===== src/rtl/pkt_pingpong_pkg.sv =====
// Shared types and constants for the two-buffer packet ownership controller.
package pkt_pingpong_pkg;

  localparam int NUM_BUF   = 2;
  localparam int LEN_W_DEF = 10;

  typedef enum logic [1:0] {
    B_FREE = 2'd0,
    B_FILL = 2'd1,
    B_FULL = 2'd2,
    B_READ = 2'd3
  } buf_state_t;

endpackage


===== src/rtl/pkt_buf_slot.sv =====
// One packet buffer: ownership state plus the length latched at end of packet.
module pkt_buf_slot
  import pkt_pingpong_pkg::*;
#(
  parameter int LEN_W = LEN_W_DEF
) (
  input  logic             ACLK,
  input  logic             ARESETN,
  input  logic             alloc,
  input  logic             done,
  input  logic             abort,
  input  logic             take,
  input  logic             rel,
  input  logic [LEN_W-1:0] len_in,
  output buf_state_t       state,
  output logic [LEN_W-1:0] len
);

  // alloc on a READ slot only arrives together with rel (release/alloc bypass).
  always_ff @(posedge ACLK or negedge ARESETN) begin
    if (!ARESETN) begin
      state <= B_FREE;
      len   <= '0;
    end else begin
      case (state)
        B_FREE: if (alloc) state <= B_FILL;
        B_FILL: begin
          if (abort) begin
            state <= B_FREE;
          end else if (done) begin
            state <= B_FULL;
            len   <= len_in;
          end
        end
        B_FULL: if (take) state <= B_READ;
        B_READ: begin
          if (alloc)    state <= B_FILL;
          else if (rel) state <= B_FREE;
        end
        default: state <= B_FREE;
      endcase
    end
  end

endmodule


===== src/rtl/pkt_pingpong_ctrl.sv =====
// Ping-pong ownership controller for two packet buffers between the MAC writer
// and the AXI reader; packets reach the reader in grant order.
module pkt_pingpong_ctrl
  import pkt_pingpong_pkg::*;
#(
  parameter int LEN_W  = LEN_W_DEF,
  parameter int DROP_W = 16
) (
  input  logic              ACLK,
  input  logic              ARESETN,
  input  logic              wr_start_i,
  output logic              wr_grant_o,
  output logic              wr_drop_o,
  output logic              wr_sel_o,
  input  logic              wr_done_i,
  input  logic              wr_abort_i,
  input  logic [LEN_W-1:0]  wr_len_i,
  output logic              rd_valid_o,
  output logic              rd_sel_o,
  output logic [LEN_W-1:0]  rd_len_o,
  input  logic              rd_take_i,
  input  logic              rd_release_i,
  output logic [31:0]       pkt_count_o,
  output logic [DROP_W-1:0] drop_count_o,
  output logic              err_o,
  input  logic              err_clr_i
);

  buf_state_t       st   [NUM_BUF];
  logic [LEN_W-1:0] blen [NUM_BUF];

  logic wr_ptr, wr_hold;
  logic rd_ptr, rd_hold, rd_idx;

  logic rel_ok, start_ok, target_free;
  logic do_alloc, do_drop, do_abort, do_done, take_fire, rd_offer, new_err;

  // Handshake: an offer is accepted in any cycle where rd_valid_o & rd_take_i;
  // all other strobes are single-cycle pulses sampled on the rising ACLK edge.
  always_comb begin
    rel_ok      = rd_release_i & rd_hold;
    start_ok    = wr_start_i & ~wr_hold;
    target_free = (st[wr_ptr] == B_FREE) | (rel_ok & (rd_idx == wr_ptr));
    do_alloc    = start_ok & target_free;
    do_drop     = start_ok & ~target_free;
    do_abort    = wr_abort_i & wr_hold;
    do_done     = wr_done_i & wr_hold & ~wr_abort_i;
    take_fire   = rd_valid_o & rd_take_i;
    rd_offer    = (st[rd_ptr] == B_FULL) & ~rd_hold;
    new_err     = (wr_start_i & wr_hold)
                | ((wr_done_i | wr_abort_i) & ~wr_hold)
                | (wr_done_i & wr_abort_i)
                | (rd_release_i & ~rd_hold);
  end

  for (genvar i = 0; i < NUM_BUF; i++) begin : g_slot
    pkt_buf_slot #(.LEN_W(LEN_W)) u_slot (
      .ACLK   (ACLK),
      .ARESETN(ARESETN),
      .alloc  (do_alloc  & (wr_ptr   == 1'(i))),
      .done   (do_done   & (wr_sel_o == 1'(i))),
      .abort  (do_abort  & (wr_sel_o == 1'(i))),
      .take   (take_fire & (rd_ptr   == 1'(i))),
      .rel    (rel_ok    & (rd_idx   == 1'(i))),
      .len_in (wr_len_i),
      .state  (st[i]),
      .len    (blen[i])
    );
  end

  always_ff @(posedge ACLK or negedge ARESETN) begin
    if (!ARESETN) begin
      wr_grant_o   <= 1'b0;
      wr_drop_o    <= 1'b0;
      wr_sel_o     <= 1'b0;
      wr_ptr       <= 1'b0;
      wr_hold      <= 1'b0;
      rd_valid_o   <= 1'b0;
      rd_ptr       <= 1'b0;
      rd_hold      <= 1'b0;
      rd_idx       <= 1'b0;
      pkt_count_o  <= '0;
      drop_count_o <= '0;
      err_o        <= 1'b0;
    end else begin
      wr_grant_o <= do_alloc;
      wr_drop_o  <= do_drop;
      if (do_alloc) begin
        wr_sel_o <= wr_ptr;
        wr_hold  <= 1'b1;
        wr_ptr   <= ~wr_ptr;
      end else if (do_abort) begin
        // Hand the aborted buffer straight back to the next allocation.
        wr_hold <= 1'b0;
        wr_ptr  <= wr_sel_o;
      end else if (do_done) begin
        wr_hold <= 1'b0;
      end

      if (do_done) pkt_count_o <= pkt_count_o + 32'd1;
      if (do_drop && (drop_count_o != '1)) drop_count_o <= drop_count_o + DROP_W'(1);

      rd_valid_o <= rd_offer & ~take_fire;
      if (take_fire) begin
        rd_hold <= 1'b1;
        rd_idx  <= rd_ptr;
        rd_ptr  <= ~rd_ptr;
      end else if (rel_ok) begin
        rd_hold <= 1'b0;
      end

      err_o <= new_err | (err_o & ~err_clr_i);
    end
  end

  assign rd_sel_o = rd_hold ? rd_idx : rd_ptr;
  assign rd_len_o = blen[rd_sel_o];

endmodule


===== config.mk =====
export PLATFORM = asap7
export DESIGN_NAME = pkt_pingpong_ctrl
export DESIGN_NICKNAME = d
export VERILOG_FILES = /design/src/rtl/pkt_pingpong_pkg.sv /design/src/rtl/pkt_buf_slot.sv /design/src/rtl/pkt_pingpong_ctrl.sv
export SDC_FILE = /design/constraint.sdc
export NUM_CORES = 1
export LEC_CHECK = 0
export BUFFER_PORTS_ARGS = -buffer_cell BUFx2_ASAP7_75t_R
export CAP_MARGIN = 20
export CORE_AREA = 1.2 1.2 11.4 11.6
export CORNER = TC
export CTS_CLUSTER_DIAMETER = 5
export DETAILED_ROUTE_END_ITERATION = 8
export DIE_AREA = 0 0 12.6 12.8
export GPL_TIMING_DRIVEN = 0
export PLACE_DENSITY = 0.83
export SETUP_SLACK_MARGIN = 5.0
export SYNTH_ARGS = -nofsm -noshare
export SYNTH_HDL_FRONTEND = slang
export SYNTH_SLANG_ARGS = --single-unit
export TNS_END_PERCENT = 10

===== constraint.sdc =====
# times in ps, capacitances in fF
create_clock -name ACLK -period 730 [get_ports ACLK]
set_clock_uncertainty 20 [all_clocks]
set_input_delay 146 -clock ACLK [delete_from_list [all_inputs] [get_ports ACLK]]
set_output_delay 146 -clock ACLK [all_outputs]
set_load 5 [all_outputs]

===== asap7_excerpts/config.mk =====
# From asap7/config.mk (excerpt)
# A value set with ?= is a default, which the design's own settings replace.
export DONT_USE_CELLS          = *x1p*_ASAP7* *xp*_ASAP7*
export DONT_USE_CELLS          += SDF* ICG*
export IO_PLACER_H             ?= M4
export IO_PLACER_V             ?= M5
export PLACE_DENSITY ?= 0.60
export MIN_ROUTING_LAYER       ?= M2
export MIN_CLK_ROUTING_LAYER   ?= M4
export MAX_ROUTING_LAYER       ?= M7

===== asap7_excerpts/tech.lef =====
# From asap7/lef/asap7_tech_1x_201209.lef (excerpt)
LAYER M2
  TYPE ROUTING ;
  DIRECTION HORIZONTAL ;
  WIDTH 0.018 ;
  PITCH 0.045 0.036 ;
END M2
LAYER M3
  TYPE ROUTING ;
  DIRECTION VERTICAL ;
  PITCH 0.036 ;
  WIDTH 0.018 ;
END M3
LAYER M4
  TYPE ROUTING ;
  DIRECTION HORIZONTAL ;
  PITCH 0.048 ;
  WIDTH 0.024 ;
END M4
LAYER M5
  TYPE ROUTING ;
  DIRECTION VERTICAL ;
  PITCH 0.048 ;
  WIDTH 0.024 ;
END M5
LAYER M6
  TYPE ROUTING ;
  DIRECTION HORIZONTAL ;
  PITCH 0.064 ;
  WIDTH 0.032 ;
END M6
LAYER M7
  TYPE ROUTING ;
  DIRECTION VERTICAL ;
  PITCH 0.064 ;
  WIDTH 0.032 ;
  TYPE ROUTING ;
  DIRECTION VERTICAL ;
END M7
# From asap7/lef/asap7sc7p5t_28_R_1x_220121a.lef (excerpt)
SITE asap7sc7p5t
  CLASS CORE ;
  SIZE 0.054 BY 0.270 ;
END asap7sc7p5t

===== asap7_excerpts/setRC.tcl =====
# From asap7/setRC.tcl (excerpt)
# kohm/um and fF/um, for estimates until the routed wires are extracted.
set_layer_rc -layer M2 -resistance 4.62311E-02 -capacitance 1.84542E-01
set_layer_rc -layer M3 -resistance 3.63251E-02 -capacitance 1.53955E-01
set_layer_rc -layer M4 -resistance 2.03083E-02 -capacitance 1.89434E-01
set_layer_rc -layer M5 -resistance 1.93005E-02 -capacitance 1.71593E-01
set_layer_rc -layer M6 -resistance 1.18619E-02 -capacitance 1.76146E-01
set_layer_rc -layer M7 -resistance 1.25311E-02 -capacitance 1.47030E-01
set_wire_rc -signal -resistance 3.23151E-02 -capacitance 1.73323E-01
set_wire_rc -clock -resistance 5.13971E-02 -capacitance 1.44549E-01

===== asap7_excerpts/cells.lib =====
/* Excerpt of the cell library that the flow read, with its values unchanged. Cells: for some kinds
   of gate, the type with the most instances after synthesis of run 1. Some cells of the worst setup
   path after synthesis of run 1 are included. Some of that path's arcs have their delay table, with
   only the index points near the path's slews and loads. Of an arc's conditions, only those that
   set its delay on the path are kept. The other tables are samples, cut to their first index
   points. All files have the units and conditions of the first. Everything else is left out. */
/* asap7/lib/NLDM/asap7sc7p5t_AO_RVT_TT_nldm_211120.lib.gz */
library (asap7sc7p5t_AO_RVT_TT_nldm_211120) {
  delay_model : table_lookup;
  capacitive_load_unit (1,ff);
  leakage_power_unit : "1pW";
  time_unit : "1ps";
  voltage_unit : "1V";
  nom_temperature : 25;
  nom_voltage : 0.7;
  operating_conditions (PVT_0P7V_25C) {
    process : 1;
    temperature : 25;
    voltage : 0.7;
  }
  lu_table_template (delay_template_7x7_x1) {
    variable_1 : input_net_transition;
    variable_2 : total_output_net_capacitance;
  }
  cell (AO21x1_ASAP7_75t_R) {
    area : 0.08748;
    pin (Y) {
      direction : output;
      function : "(A1 * A2) + (B)";
      max_capacitance : 46.08;
      timing () {
        related_pin : "B";
        timing_sense : positive_unate;
        timing_type : combinational;
        when : "(!A1 * A2)";
        cell_fall (delay_template_7x7_x1) {
          index_1 ("5, 10");
          index_2 ("0.72, 1.44");
          values ( \
            "20.81, 23.8612", \
            "22.0584, 25.1099" \
          );
        }
      }
    }
    pin (A1) {
      direction : input;
      capacitance : 0.556025;
      rise_capacitance : 0.556025;
      fall_capacitance : 0.547479;
    }
    pin (A2) {
      direction : input;
      capacitance : 0.57002;
      rise_capacitance : 0.57002;
      fall_capacitance : 0.56961;
    }
    pin (B) {
      direction : input;
      capacitance : 0.570737;
      rise_capacitance : 0.56451;
      fall_capacitance : 0.570737;
    }
  }
  cell (AOI21x1_ASAP7_75t_R) {
    area : 0.11664;
    pin (Y) {
      direction : output;
      function : "(!A1 * !B) + (!A2 * !B)";
      max_capacitance : 23.04;
      timing () {
        related_pin : "B";
        timing_sense : negative_unate;
        timing_type : combinational;
        when : "(A1 * !A2)";
        cell_fall (delay_template_7x7_x1) {
          index_1 ("5, 10, 20");
          index_2 ("2.88, 5.76");
          values ( \
            "12.1318, 19.261", \
            "13.9394, 21.1245", \
            "17.3159, 24.5138" \
          );
        }
      }
    }
    pin (A1) {
      direction : input;
      capacitance : 1.11252;
      rise_capacitance : 1.09883;
      fall_capacitance : 1.11252;
    }
    pin (A2) {
      direction : input;
      capacitance : 0.963289;
      rise_capacitance : 0.963289;
      fall_capacitance : 0.962465;
    }
    pin (B) {
      direction : input;
      capacitance : 1.13437;
      rise_capacitance : 1.13437;
      fall_capacitance : 1.1324;
    }
  }
}
/* asap7/lib/NLDM/asap7sc7p5t_INVBUF_RVT_TT_nldm_220122.lib.gz */
library (asap7sc7p5t_INVBUF_RVT_TT_nldm_211120) {
  lu_table_template (delay_template_7x7_x1) {
    variable_1 : input_net_transition;
    variable_2 : total_output_net_capacitance;
  }
  cell (BUFx2_ASAP7_75t_R) {
    area : 0.0729;
    pin (Y) {
      direction : output;
      function : "A";
      max_capacitance : 92.16;
      timing () {
        related_pin : "A";
        timing_sense : positive_unate;
        timing_type : combinational;
        cell_rise (delay_template_7x7_x1) {
          index_1 ("10, 20");
          index_2 ("2.88, 5.76, 11.52");
          values ( \
            "22.2233, 28.3809, 39.8884", \
            "25.515, 31.5351, 43.0399" \
          );
        }
      }
    }
    pin (A) {
      direction : input;
      capacitance : 0.534279;
      rise_capacitance : 0.534279;
      fall_capacitance : 0.53423;
    }
  }
  cell (INVx1_ASAP7_75t_R) {
    area : 0.04374;
    leakage_power () {
      value : 51.1588;
    }
    pin (Y) {
      direction : output;
      function : "!A";
      max_capacitance : 46.08;
      timing () {
        related_pin : "A";
        timing_sense : negative_unate;
        timing_type : combinational;
        cell_rise (delay_template_7x7_x1) {
          index_1 ("10, 20");
          index_2 ("0.72, 1.44, 2.88");
          values ( \
            "8.69936, 11.6159, 17.3129", \
            "11.5932, 15.2686, 21.1646" \
          );
        }
      }
    }
    pin (A) {
      direction : input;
      capacitance : 0.619928;
      rise_capacitance : 0.619928;
      fall_capacitance : 0.619647;
    }
  }
}
/* asap7/lib/NLDM/asap7sc7p5t_OA_RVT_TT_nldm_211120.lib.gz */
library (asap7sc7p5t_OA_RVT_TT_nldm_211120) {
  cell (OA21x2_ASAP7_75t_R) {
    area : 0.10206;
    leakage_power () {
      value : 177.822;
    }
    pin (Y) {
      direction : output;
      function : "(A1 * B) + (A2 * B)";
      max_capacitance : 92.16;
    }
    pin (A1) {
      direction : input;
      capacitance : 0.554684;
      rise_capacitance : 0.547145;
      fall_capacitance : 0.554684;
    }
    pin (A2) {
      direction : input;
      capacitance : 0.584891;
      rise_capacitance : 0.583924;
      fall_capacitance : 0.584891;
    }
    pin (B) {
      direction : input;
      capacitance : 0.572654;
      rise_capacitance : 0.572654;
      fall_capacitance : 0.565111;
    }
  }
}
/* asap7/lib/NLDM/asap7sc7p5t_SEQ_RVT_TT_nldm_220123.lib */
library (asap7sc7p5t_SEQ_RVT_TT_nldm_220123) {
  lu_table_template (delay_template_7x7) {
    variable_1 : input_net_transition;
    variable_2 : total_output_net_capacitance;
  }
  power_lut_template (passive_power_template_7x1) {
    variable_1 : input_transition_time;
  }
  cell (DFFASRHQNx1_ASAP7_75t_R) {
    area : 0.37908;
    leakage_power () {
      value : 288.555;
    }
    pin (QN) {
      direction : output;
      function : "IQN";
      max_capacitance : 46.08;
      timing () {
        related_pin : "CLK";
        timing_sense : non_unate;
        timing_type : rising_edge;
        cell_fall (delay_template_7x7) {
          index_1 ("5, 10, 20");
          index_2 ("2.88, 5.76");
          values ( \
            "67.2161, 80.6453", \
            "68.9454, 82.3745", \
            "72.3062, 85.7377" \
          );
        }
      }
    }
    pin (CLK) {
      direction : input;
      capacitance : 0.462899;
      rise_capacitance : 0.462899;
      fall_capacitance : 0.461096;
      internal_power () {
        when : "(!D * !RESETN * !SETN * !QN)";
        rise_power (passive_power_template_7x1) {
          index_1 ("5, 10, 20");
          values ( \
            "0.267014, 0.264108, 0.259228" \
          );
        }
      }
    }
    pin (D) {
      direction : input;
      capacitance : 0.561679;
      rise_capacitance : 0.561679;
      fall_capacitance : 0.558755;
    }
    pin (RESETN) {
      direction : input;
      capacitance : 0.73979;
      rise_capacitance : 0.73979;
      fall_capacitance : 0.737324;
    }
    pin (SETN) {
      direction : input;
      capacitance : 1.07945;
      rise_capacitance : 1.07724;
      fall_capacitance : 1.07945;
    }
    ff (IQN,IQNN) {
      clear : "!SETN";
      clocked_on : "CLK";
      next_state : "!D";
      preset : "!RESETN";
    }
  }
}
/* asap7/lib/NLDM/asap7sc7p5t_SIMPLE_RVT_TT_nldm_211120.lib.gz */
library (asap7sc7p5t_SIMPLE_RVT_TT_nldm_211120) {
  lu_table_template (delay_template_7x7_x1) {
    variable_1 : input_net_transition;
    variable_2 : total_output_net_capacitance;
  }
  power_lut_template (power_template_7x7_x1) {
    variable_1 : input_transition_time;
    variable_2 : total_output_net_capacitance;
  }
  cell (AND2x2_ASAP7_75t_R) {
    area : 0.08748;
    pin (Y) {
      direction : output;
      function : "(A * B)";
      max_capacitance : 92.16;
      timing () {
        related_pin : "B";
        timing_sense : positive_unate;
        timing_type : combinational;
        cell_rise (delay_template_7x7_x1) {
          index_1 ("40, 80");
          index_2 ("1.44, 2.88");
          values ( \
            "29.1856, 32.8519", \
            "35.9253, 39.6315" \
          );
        }
      }
    }
    pin (A) {
      direction : input;
      capacitance : 0.483326;
      rise_capacitance : 0.483326;
      fall_capacitance : 0.470103;
    }
    pin (B) {
      direction : input;
      capacitance : 0.526322;
      rise_capacitance : 0.526025;
      fall_capacitance : 0.526322;
    }
  }
  cell (OR3x1_ASAP7_75t_R) {
    area : 0.08748;
    leakage_power () {
      value : 98.7865;
    }
    pin (Y) {
      direction : output;
      function : "(A) + (B) + (C)";
      max_capacitance : 46.08;
    }
    pin (A) {
      direction : input;
      capacitance : 0.591509;
      rise_capacitance : 0.591509;
      fall_capacitance : 0.589412;
    }
    pin (B) {
      direction : input;
      capacitance : 0.553062;
      rise_capacitance : 0.541743;
      fall_capacitance : 0.553062;
    }
    pin (C) {
      direction : input;
      capacitance : 0.553348;
      rise_capacitance : 0.540973;
      fall_capacitance : 0.553348;
    }
  }
  cell (XNOR2x2_ASAP7_75t_R) {
    area : 0.16038;
    leakage_power () {
      value : 236.537;
    }
    pin (Y) {
      direction : output;
      function : "(A * B) + (!A * !B)";
      max_capacitance : 92.16;
      internal_power () {
        related_pin : "B";
        when : "!A";
        rise_power (power_template_7x7_x1) {
          index_1 ("5, 10, 20");
          index_2 ("1.44, 2.88");
          values ( \
            "0.489691, 0.497529", \
            "0.485732, 0.493245", \
            "0.479902, 0.487415" \
          );
        }
      }
    }
    pin (A) {
      direction : input;
      capacitance : 0.972655;
      rise_capacitance : 0.968393;
      fall_capacitance : 0.972655;
    }
    pin (B) {
      direction : input;
      capacitance : 0.940348;
      rise_capacitance : 0.940348;
      fall_capacitance : 0.83577;
    }
  }
}

After elaboration in Yosys (flattened, before gate mapping)
Cells that the tools add are included.

cells by class
  $add $sub $neg = 2
  multiply operators = 0
  div/mod/pow operators = 0
  order comparisons = 3
  equal/unequal tests = 17
  shift operators = 0
  mux-type cells = 31
  bitwise logic cells = 47
  reduce and logical (&&, ||, !) cells = 11

operators by type and width
  kind                   count
  $mux 2                 18
  $add 32x1->32 const B  1
  $mux 10                3
  $and 1x1->1            26
  $add 16x1->16 const B  1
  $ne 16x16->1 const B   1
  $pmux 2 s4             2
  $ne 3x1->1 const B     4
  $not 1->1              12
  $eq 2x2->1 const B     5
  $mux 1                 8
  $ne 2x1->1 const B     4
  $reduce_and 4->1       2
  $ge 2x2->1 const B     3
  $logic_not 2->1        3
  $not 1->2              3
  $or 1x1->1             6
  $reduce_and 3->1       2
  $eq 2x1->1 const B     2
  $reduce_bool 2->1      2
  $reduce_bool 3->1      1
  $eq 1x1->1             1
  $logic_and 1x1->1      1

word-level totals
  register bits = 82
  bits in latches = 0
  RAM bits = 0
  bits in read-only memories = 0
  output and inout port bits = 64
  memories kept = 0

Longest topological paths before layout
Gate-level depths: netlist of run 1.

  word-level depth = 10
  depth in mapped cells = 7
  gate-level depth less buffers = 6

Hierarchy
From an unflattened synthesis of run 1, not the netlist that was laid out.

second synthesis, totals
  cell total of the unflattened synthesis = 438
  area, all modules = 64.094 µm²

by module, submodules not included
  module             times used  cells an instance  area each (µm²)  sequential area each (µm²)
  pkt_pingpong_ctrl  1           316                46.131           21.987
  pkt_buf_slot       2           61                 8.981            4.549

Least setup slack after synthesis of run 1
No wires, ideal clock.

  path type = flip-flop to output port
  start point = reg rd_hold
  end point = out rd_len_o[0]
  data arrival time = 222.7 ps
  required time = 564.0 ps
  setup slack = 341.3 ps
  cell stages (with the launch flop) = 7
  path through = DFFASRHQNx1 AND2x2 AO21x1 INVx1 BUFx2 AND2x2 AOI21x1

on the way
  longest elaborated chain between the ends = 5

ends and longest elaborated chain
  item                                        line                      text
  from (decl)                                 pkt_pingpong_ctrl.sv:33   logic rd_ptr, rd_hold, rd_idx;
  from (signal assigned)                      pkt_pingpong_ctrl.sv:80   rd_hold <= 1'b0;
  from (signal assigned)                      pkt_pingpong_ctrl.sv:105  rd_hold <= 1'b1;
  from (signal assigned)                      pkt_pingpong_ctrl.sv:109  rd_hold <= 1'b0;
  $mux 1                                      pkt_pingpong_ctrl.sv:116  assign rd_sel_o = rd_hold ? rd_idx : rd_ptr;
  net rd_sel_o                                pkt_pingpong_ctrl.sv:19   output logic rd_sel_o,
  $not 1->2 (implied by the code)             pkt_pingpong_ctrl.sv:117  assign rd_len_o = blen[rd_sel_o];
  $mux 10 (implied by the code) (3 in a row)  pkt_pingpong_ctrl.sv:117
  to (decl)                                   pkt_pingpong_ctrl.sv:20   output logic [LEN_W-1:0] rd_len_o,

The timed path passes the listed nets, and every way through them passes these cells. The select of a mux whose other input is x is not followed.

Worst setup path in the final report of run 1
  start point = reg rd_hold
  end point = out rd_len_o[4]

on the way
  longest elaborated chain between the ends = 5

ends and longest elaborated chain
  item                                        line
  $mux 1                                      pkt_pingpong_ctrl.sv:116
  $not 1->2 (implied by the code)             pkt_pingpong_ctrl.sv:117
  $mux 10 (implied by the code) (3 in a row)  pkt_pingpong_ctrl.sv:117

No other way between the ends. The select of a mux whose other input is x is not followed.

The excerpt's cells in the synthesized netlist of run 1
instances and area
  library cell                   count  total area (µm²)
  DFFASRHQNx1                    82     31.085
  INVx1                          70     3.062
  XNOR2x2                        39     6.255
  OR3x1                          32     2.799
  OA21x2                         26     2.654
  AND2x2                         19     1.662
  AOI21x1                        13     1.516
  BUFx2                          11     0.802
  AO21x1                         7      0.612
  types not in the excerpt (18)  108    11.314
  all cells                      407    61.761

Slew, load and delay along the worst setup path after synthesis of run 1
No wires, ideal clock.

launch
  path type = flip-flop to output port
  launch clock arrival = 0.0 ps

arcs
  library cell  timing arc  edges       input slew (ps)  load capacitance (fF)  arc delay (ps)  output arrival (ps)
  DFFASRHQNx1   CLK->QN     rise->fall  0.0              3.88                   70.2            70.2
  AND2x2        A->Y        fall->fall  44.5             0.57                   31.2            101.4
  AO21x1        B->Y        fall->fall  8.4              1.15                   23.5            124.9
  INVx1         A->Y        fall->rise  13.4             1.06                   11.2            136.1
  BUFx2         A->Y        rise->rise  13.4             9.73                   37.4            173.5
  AND2x2        B->Y        rise->rise  46.1             1.13                   29.4            202.9
  AOI21x1       B->Y        rise->fall  11.6             5.00                   19.8            222.7

end of the path
  data arrival time = 222.7 ps
  required time = 564.0 ps
  setup slack = 341.3 ps

==> results of run 1 <==
==> worst reg2reg max path, delay by kind of cell, from the launching register on <==
kind | cells | stage delay (ps)
simple gates | 4 | 188
flops | 1 | 83
buf+inv | 1 | 25
xor+xnor | 1 | 15
==> metal layers <==
metal,share of wire,GRT usage,vias to the layer above
M7,0,0,-
M6,0,0,0
M5,0.042,0.03187,0
M4,0.098,0.03168,53
M3,0.50,0.1790,249
M2,0.36,0.1860,2298
M1,-,-,1587
==> worst max-delay path by stage <==
| stage | cells after the start | to | start |
|---|---|---|---|
| 6_report | 7 | rd_len_o[4] | rd_hold |
| 5_1_grt | 7 | rd_len_o[0] | rd_hold |
| 4_1_cts | 7 | rd_len_o[4] | rd_hold |
| 3_5_place_dp | 7 | pkt_count_o[19] | wr_done_i |
| 3_3_place_gp | 7 | pkt_count_o[19] | wr_done_i |
| 2_1_floorplan | 6 | rd_len_o[0] | rd_hold |
==> where the power goes <==
group,switching (mW),internal [mW]
Combinational,0.140,0.110
Clock,0.0423,0.0317
Sequential,0.0320,0.166
Total,0.215,0.308
==> placed cells by master (no fill, tap or decap), drive strengths merged, types with 13 or more instances in the layout <==
cell type	instances
AND2	19
AOI21	13
BUF	110
DFFASRHQN	82
INV	71
NAND2	26
NOR2	13
OA21	26
OR3	32
OR4	19
TIEHI	82
XNOR2	44
==> logic make-up (layout without fill, tap and decap cells) <==
group	after synthesis	after routing	share of synthesized area
compound gates	62	62	0.1100
xor+xnor	44	44	0.1154
simple gates	135	135	0.2042
flops	82	82	0.5033
buf+inv	83	181	0.06634
other cells	1	82	0.0007082
==> registers in the layout (all words and copies together) (netlist names) <==
name,flops
g_slot.u_slot.len,20
err_o,1
rd_valid_o,1
g_slot.u_slot.state,4
wr_hold,1
rd_hold,1
pkt_count_o,32
wr_grant_o,1
drop_count_o,16
wr_drop_o,1
wr_ptr,1
wr_sel_o,1
rd_idx,1
rd_ptr,1
==> cell type report <==
class	count	area (um2)	share of cell area
sequential	82	31.08	0.4127
multi-input combinational	241	26.54	0.3523
timing repair buffer	82	6.357	0.08440
tie	82	3.587	0.04762
inverter	70	3.062	0.04065
tap	74	2.158	0.02865
clock buffer	15	1.429	0.01897
buffer	13	1.035	0.01374
clock inverter	1	0.07290	0.0009679
==> Yosys cell counts, drive strengths merged <==
cell type | n | area (um2)
AO22 | 2 | 0.2624
AO21 | 7 | 0.6124
AOI211 | 1 | 0.1750
NAND2 | 26 | 2.274
DFFASRHQN | 82 | 31.08
XNOR2 | 44 | 7.130
NOR3 | 2 | 0.3208
OR5 | 10 | 1.166
OAI21 | 9 | 1.050
OA21 | 26 | 2.654
BUF | 13 | 1.035
OA222 | 1 | 0.1750
INV | 70 | 3.062
TIEHI | 1 | 0.04374
AND4 | 2 | 0.2041
AOI21 | 13 | 1.516
AND3 | 6 | 0.5249
AND2 | 19 | 1.662
AND5 | 2 | 0.2333
NOR2 | 13 | 1.137
OR4 | 19 | 1.939
OR2 | 4 | 0.3499
OA211 | 3 | 0.3499
OR3 | 32 | 2.799
==> through the flow <==
step	area, um2	total power [mW]	util	instances	setup slack [ps]
6_report	75.32	0.5225	0.7427	660	238.9
3_5_place_dp	73.82	0.4537	0.7279	644	313.1
5_1_grt	75.32	0.5422	0.7427	660	223.7
4_1_cts	75.32	0.5250	0.7427	660	238.0
3_3_place_gp	73.37	0.4490	0.7234	643	316.5
2_1_floorplan	65.30	0.3998	-	488	341.3
==> impl_metrics.yaml, run 1 <==
status:
  status: "finished clean"
hold_path:
  hold_class: "reg2reg"
  hold_start: "drop_count_o[15]"
  worst_hold_path.num_cells: 1
  whs_endpoint: "drop_count_o[15]"
power_and_ir_drop:
  p_leak_nw: 51.94
  vdd_drop_max_uv: 2556
  powerDensity_nw_per_um2: 6937
global_routing:
  gr-usage-all-layers: 0.08735
  grt_pass1_vias: 4117
  grt_start_max_net_pins: 44
  grt_pass1_wl_um: 1892
  grt-ovfl-total: 0
synthesis:
  ys_seq_area_frac: 0.5033
  synthDistinctLibCells: 27
  netlist_area_um2: 61.76
  syn-mean-instance-area_um2: 0.1517
  syn_inst: 407
  yosys_warnings: 1
  ys_seq_elements: 82
route:
  ant_nets: 0
  firstDrtPassIters: 4
  wl_m4_um: 110
  drc_errors: 0
  first_iter_violations: 77
  wire_per_inst_um: 1.694
  wl_m2_um: 398
  via_per_inst: 6.344
  dr_wl_m3_um: 562
  num_vias: 4187
  wl_um: 1118
sta:
  fmax_ghz: 2.036
  setup_viol: 0
  worstMarginPinSlew_ps: 128.6
  slew_viol_final: 0
  period_share: 0.6728
  rsz0062_at_grt: "no"
  whs_ps: 39.10
  maxSlewHeadroom: 0.5981
  finalSetupTns_ps: 0
  period_needed_ps: 491.1
  hold_viol_final: 0
setup_path:
  reg2reg_from: "pkt_count_o[1]"
  path_cells: "AND2x2 > AO21x1 > INVx1 > BUFx2 > AND2x2 > AOI21x1 > BUFx2"
  crit_fanout: 10
  regToRegSetupSlack_ps: 383
  critical_path.top_delay_family: "flip-flops"
  slowest_stage: "DFFASRHQNx1"
  worst_ep_required_time_ps: 564
  start_kind: "flip-flop"
  regToRegEndpoint: "pkt_count_o[19]"
  endpoint_kind: "output pin"
  cp_data_arrival_time_ps: 325
  worst-path-buf-inv: 3
  worstSetupPathType: "reg2out"
  reg2regPathDepth: 6
  max_stage_delay_ps: 85
clock_network:
  cts-root-buf: "BUFx2"
  htree_levels: 3
  ctsResizeCount: 0
  path_clk_slew_ps: 39
  clkLatencyLatePin_ps: 65
  cts.sinks: 82
  postCtsSetupBuffers: 0
  cts_hold_buf: 0
  clockBufferDepth: 2
  cts_tree: "built"
  numCtsBuffers: 9
layout:
  diodes: 0
  fillCellCount: 513
  syn2layout_area_growth_pct: 21.95
  nets: 599
  drive_above_1_share: 0.3464
floorplan:
  die_x_um: 12.60
  num_io_pins: 82
  die_h_um: 12.80
  num_rows: 37
  core_area_um2: 101.4
  dieArea_um2: 161.3
  initial_utilization: 0.6090
placement:
  io_buffers: 81
  place.detailed.hpwl_um: 871
  gp_congestion: 0.5383
run:
  max_cap_viol_count: 0
Note: power is estimated with default switching activity, not from simulation.
==> run 2, diff against run 1 <==
- CORE_AREA: 1.2 1.2 11.4 11.6 -> 1.2 1.2 11.8 12
- DIE_AREA: 0 0 12.6 12.8 -> 0 0 13 13.2
- PLACE_DENSITY: 0.83 -> 0.78
- clock period: 730 -> 475 ps (I/O delays scaled with it)
==> run 2 against run 1 <==
Register-to-register slack got worse by 260 ps. Setup slack worse by 200 ps. Combinational power grew 54%. Die area is 6.4% higher. Utilization decreased by 6.3 points. Clock power is 52% higher. Flip-flop and latch count is the same. Count of clock-buffer cells in the layout down 2. First-iteration DRC count rose by 25%. Critical path depth unchanged.
==> impl_metrics.yaml, run 2 (synthesis results as in run 1) <==
route:
  via_per_inst: 6.355
  wire_per_inst_um: 1.689
  firstDrtPassIters: 4
  dr_wl_m3_um: 547
  ant_nets: 0
  drc_errors: 0
  num_vias: 4207
  wl_um: 1118
  wl_m4_um: 107
  wl_m2_um: 413
  first_iter_violations: 96
setup_path:
  worst_ep_required_time_ps: 360
  max_stage_delay_ps: 85
  regToRegEndpoint: "pkt_count_o[21]"
  cp_data_arrival_time_ps: 323
  slowest_stage: "DFFASRHQNx1"
  endpoint_kind: "output pin"
  worstSetupPathType: "reg2out"
  worst-path-buf-inv: 3
  start_kind: "flip-flop"
  reg2reg_from: "pkt_count_o[1]"
  reg2regPathDepth: 6
  critical_path.top_delay_family: "flip-flops"
  crit_fanout: 10
  regToRegSetupSlack_ps: 128
  path_cells: "AND2x2 > AO21x1 > INVx1 > BUFx2 > AND2x2 > AOI21x1 > BUFx2"
layout:
  diodes: 0
  drive_above_1_share: 0.3442
  largest_reg_flops: 32
  reg_top3: "pkt_count_o x32, g_slot.u_slot.len x20, drop_count_o x16"
  layout_common_cells: "BUFx2 (101), DFFASRHQNx1 (82), TIEHIx1 (82), INVx1 (70), XNOR2x2 (39)"
  layout_commonest_cell: "BUFx2"
  fillCellCount: 598
  finish.utilization: 0.6796
  nets: 599
  syn2layout_area_growth_pct: 22.00
  top_register: "pkt_count_o"
power_and_ir_drop:
  vdd_drop_max_uv: 5013
  p_leak_nw: 51.94
  powerDensity_nw_per_um2: 10650
floorplan:
  initial_utilization: 0.5570
  dieArea_um2: 171.6
  die_h_um: 13.20
  core_area_um2: 110.9
  die_x_um: 13
  num_io_pins: 82
  num_rows: 39
sta:
  slew_viol_final: 0
  period_share: 0.9227
  setup_viol: 0
  hold_viol_final: 0
  worstMarginPinSlew_ps: 141.6
  setup_slack_ps: 36.73
  finalSetupTns_ps: 0
  fmax_ghz: 2.282
  rsz0062_at_grt: "no"
  maxSlewHeadroom: 0.5574
  period_needed_ps: 438.3
hold_path:
  hold_class: "in2async"
global_routing:
  gr-usage-all-layers: 0.08071
  grt_pass1_vias: 4073
  grt_pass1_wl_um: 1842
  grt_start_max_net_pins: 43
  grt-ovfl-total: 0
run:
  max_cap_viol_count: 0
clock_network:
  cts_hold_buf: 0
  cts.sinks: 82
  postCtsSetupBuffers: 0
  cts-root-buf: "BUFx2"
  clkLatencyLatePin_ps: 66
  path_clk_slew_ps: 36
  numCtsBuffers: 9
  htree_levels: 3
  cts_tree: "built"
  clockBufferDepth: 2
  ctsResizeCount: 0
status:
  status: "finished clean"
placement:
  place.detailed.hpwl_um: 851
  gp_congestion: 0.5274
  io_buffers: 81
  place_ws_ps: 108.6
[run 2: cell types whose count changed in the layout (fill, tap and decap cells not counted)]
cell,change
BUFx10,+2
BUFx2,-2
BUFx8,-2
[run 2: worst max path at each step]
stage | startpoint | end | slack (ps) | depth (start not counted)
2_1_floorplan | rd_hold | rd_len_o[0] | 137 | 6
6_report | rd_hold | rd_len_o[0] | 37 | 7
5_1_grt | rd_hold | rd_len_o[0] | 22 | 7
4_1_cts | rd_hold | rd_len_o[0] | 36 | 7
3_3_place_gp | wr_done_i | pkt_count_o[19] | 112 | 7
3_5_place_dp | wr_done_i | pkt_count_o[19] | 109 | 7
[run 2: routing by layer]
metal  up-vias  global-route usage  part of all wire
M7           -                   0                 0
M2        2369              0.1775              0.37
M6           0                   0                 0
M3         200              0.1576              0.49
M1        1586                   -                 -
M4          52             0.02982             0.096
M5           0             0.03347             0.045
[run 2: layout make-up]
type | count | area (um2) | area share
multi-input cells | 241 | 26.54 | 0.3522
clock buffers | 13 | 1.341 | 0.01780
inverters | 70 | 3.062 | 0.04063
flip-flops and latches | 82 | 31.08 | 0.4125
clock inverters | 1 | 0.07290 | 0.0009675
tie cells | 82 | 3.587 | 0.04760
plain buffers | 13 | 1.035 | 0.01374
repair buffers | 82 | 6.357 | 0.08437
well taps | 78 | 2.274 | 0.03019
[run 2: stage by stage]
step | cells | instance area [um2] | power, mW | hold slack, ps
detailed placement | 648 | 73.94 | 0.6974 | 39.84
global placement | 647 | 73.48 | 0.6919 | 40.42
global route | 662 | 75.35 | 0.8323 | 11.70
floorplan | 488 | 65.30 | 0.6143 | 36.93
finish | 662 | 75.35 | 0.8022 | 17.46
CTS | 662 | 75.35 | 0.8069 | 15.06
[run 2: power by group]
part | switching (mW) | internal, mW
sequential | 0.0500 | 0.255
combinational | 0.215 | 0.169
clock | 0.0643 | 0.0482
==> run 3, diff against run 2 <==
- CELL_PAD_IN_SITES_DETAIL_PLACEMENT: not set -> 0
- CELL_PAD_IN_SITES_GLOBAL_PLACEMENT: not set -> 1
- CORE_AREA: 1.2 1.2 11.8 12 -> 1.2 1.2 12.9 13.1
- DIE_AREA: 0 0 13 13.2 -> 0 0 14.1 14.3
- PLACE_DENSITY: 0.78 -> 0.79
==> run 3 against run 2 <==
Via count decreased by 0.50%. Sequential share of layout area decreased by 0.36 points. Total power increased by 2.9%. Count of clock-buffer cells in the layout increased by 2. Sequential power about the same. Critical path type unchanged.
==> impl_metrics.yaml, run 3 (synthesis results as in run 1) <==
status:
  status: "finished clean"
setup_path:
  cp_data_arrival_time_ps: 322
  worst-path-buf-inv: 3
  max_stage_delay_ps: 83
  regToRegSetupSlack_ps: 130
  endpoint_kind: "output pin"
  slowest_stage: "DFFASRHQNx1"
  start_kind: "flip-flop"
  regToRegEndpoint: "pkt_count_o[19]"
  crit_fanout: 10
  critical_path.top_delay_family: "flip-flops"
  worstSetupPathType: "reg2out"
  worst_ep_required_time_ps: 360
  reg2reg_from: "pkt_count_o[1]"
  reg2regPathDepth: 6
  path_cells: "AND2x2 > AO21x1 > INVx1 > BUFx2 > AND2x2 > AOI21x1 > BUFx2"
route:
  drc_errors: 0
  num_vias: 4186
  ant_nets: 0
  firstDrtPassIters: 4
  first_iter_violations: 113
  wire_per_inst_um: 1.744
  wl_um: 1172
  via_per_inst: 6.229
run:
  max_cap_viol_count: 0
floorplan:
  num_rows: 43
  core_area_um2: 134.8
  die_x_um: 14.10
  dieArea_um2: 201.6
  num_io_pins: 82
  initial_utilization: 0.4582
  die_h_um: 14.30
clock_network:
  htree_levels: 3
  cts_tree: "built"
  postCtsSetupBuffers: 0
  numCtsBuffers: 9
  cts.sinks: 82
  ctsResizeCount: 0
  clockBufferDepth: 2
  path_clk_slew_ps: 26
  cts-root-buf: "BUFx4"
  clkLatencyLatePin_ps: 66
  cts_hold_buf: 0
sta:
  hold_viol_final: 0
  fmax_ghz: 2.287
  rsz0062_at_grt: "no"
  setup_viol: 0
  period_share: 0.9207
  worstMarginPinSlew_ps: 142.6
  whs_ps: 19.46
  slew_viol_final: 0
  period_needed_ps: 437.3
  maxSlewHeadroom: 0.5544
  finalSetupTns_ps: 0
global_routing:
  grt_pass1_wl_um: 1920
  grt_start_max_net_pins: 43
  gr-usage-all-layers: 0.07328
  grt_pass1_vias: 4023
  grt-ovfl-total: 0
power_and_ir_drop:
  p_int_mw: 0.4923
  powerDensity_nw_per_um2: 10860
  p_total_mw: 0.8253
  comb_power_share: 0.466
  p_leak_nw: 52.50
  pwr-share-seq: 0.371
  p_sw_mw: 0.3329
  vdd_drop_max_uv: 3071
  p_clk_frac: 0.164
  sw_frac_of_total: 0.4034
layout:
  nets: 599
  diodes: 0
  layout_common_cells: "BUFx2 (93), DFFASRHQNx1 (82), TIEHIx1 (82), INVx1 (70), XNOR2x2 (39)"
  drive_above_1_share: 0.3464
  top_register: "pkt_count_o"
  finish.utilization: 0.5639
  reg_top3: "pkt_count_o x32, g_slot.u_slot.len x20, drop_count_o x16"
  layout_commonest_cell: "BUFx2"
  syn2layout_area_growth_pct: 23.06
  largest_reg_flops: 32
placement:
  place.detailed.hpwl_um: 869.1
  gp_congestion: 0.5297
  io_buffers: 81
hold_path:
  whs_endpoint: "rd_hold"
  hold_start: "rd_release_i"
  worst_hold_path.num_cells: 2
  hold_class: "in2reg"
[run 3: worst max-delay path by stage]
stage / from / cells after the start / slack (ps) / to
6_report: rd_hold / 7 / 38 / rd_len_o[4]
5_1_grt: rd_hold / 7 / 21 / rd_len_o[1]
4_1_cts: rd_hold / 7 / 36 / rd_len_o[4]
2_1_floorplan: rd_hold / 6 / 137 / rd_len_o[0]
3_5_place_dp: wr_done_i / 7 / 109 / pkt_count_o[18]
3_3_place_gp: rd_hold / 7 / 110 / rd_len_o[4]
[run 3: worst reg2reg max path, delay by kind of cell, from the launching register on]
family        cells  stage delay, ps
simple gates      4             190
xor+xnor          1              14
flops             1              81
buf+inv           1              24
[run 3: final cells by class]
cell class | count | area [um2]
clock buffer | 15 | 1.764
fill | 767 | 58.79
tie | 82 | 3.587
inverter | 70 | 3.062
buffer | 13 | 1.035
clock inverter | 1 | 0.07290
multi-input combinational | 241 | 26.54
timing repair buffer | 82 | 6.357
sequential | 82 | 31.08
tap | 86 | 2.508
[run 3: per-layer routing]
layer  global-route usage  wire, um  up-vias
M1                      -         -     1588
M2                 0.1624       456     2338
M3                 0.1391       561      208
M4                0.03777       112       52
M5                0.02197        42        0
M6                      0         0        0
M7                      0         0        -
[run 3: stage by stage]
step | std cells | worst slack [ps] | area (um2)
2_1_floorplan | 488 | 137.3 | 65.30
3_3_place_gp | 655 | 110.0 | 73.72
3_5_place_dp | 656 | 109.0 | 74.17
4_1_cts | 672 | 36.41 | 76.01
5_1_grt | 672 | 20.97 | 76.01
6_report | 672 | 37.67 | 76.01
[run 3: power groups by stage]
stage	registers [mW]	clock network (mW)	logic [mW]
2_1_floorplan	0.305	0	0.310
3_3_place_gp	0.310	0	0.383
3_5_place_dp	0.311	0	0.387
4_1_cts	0.306	0.138	0.388
5_1_grt	0.310	0.144	0.405
6_report	0.306	0.135	0.384
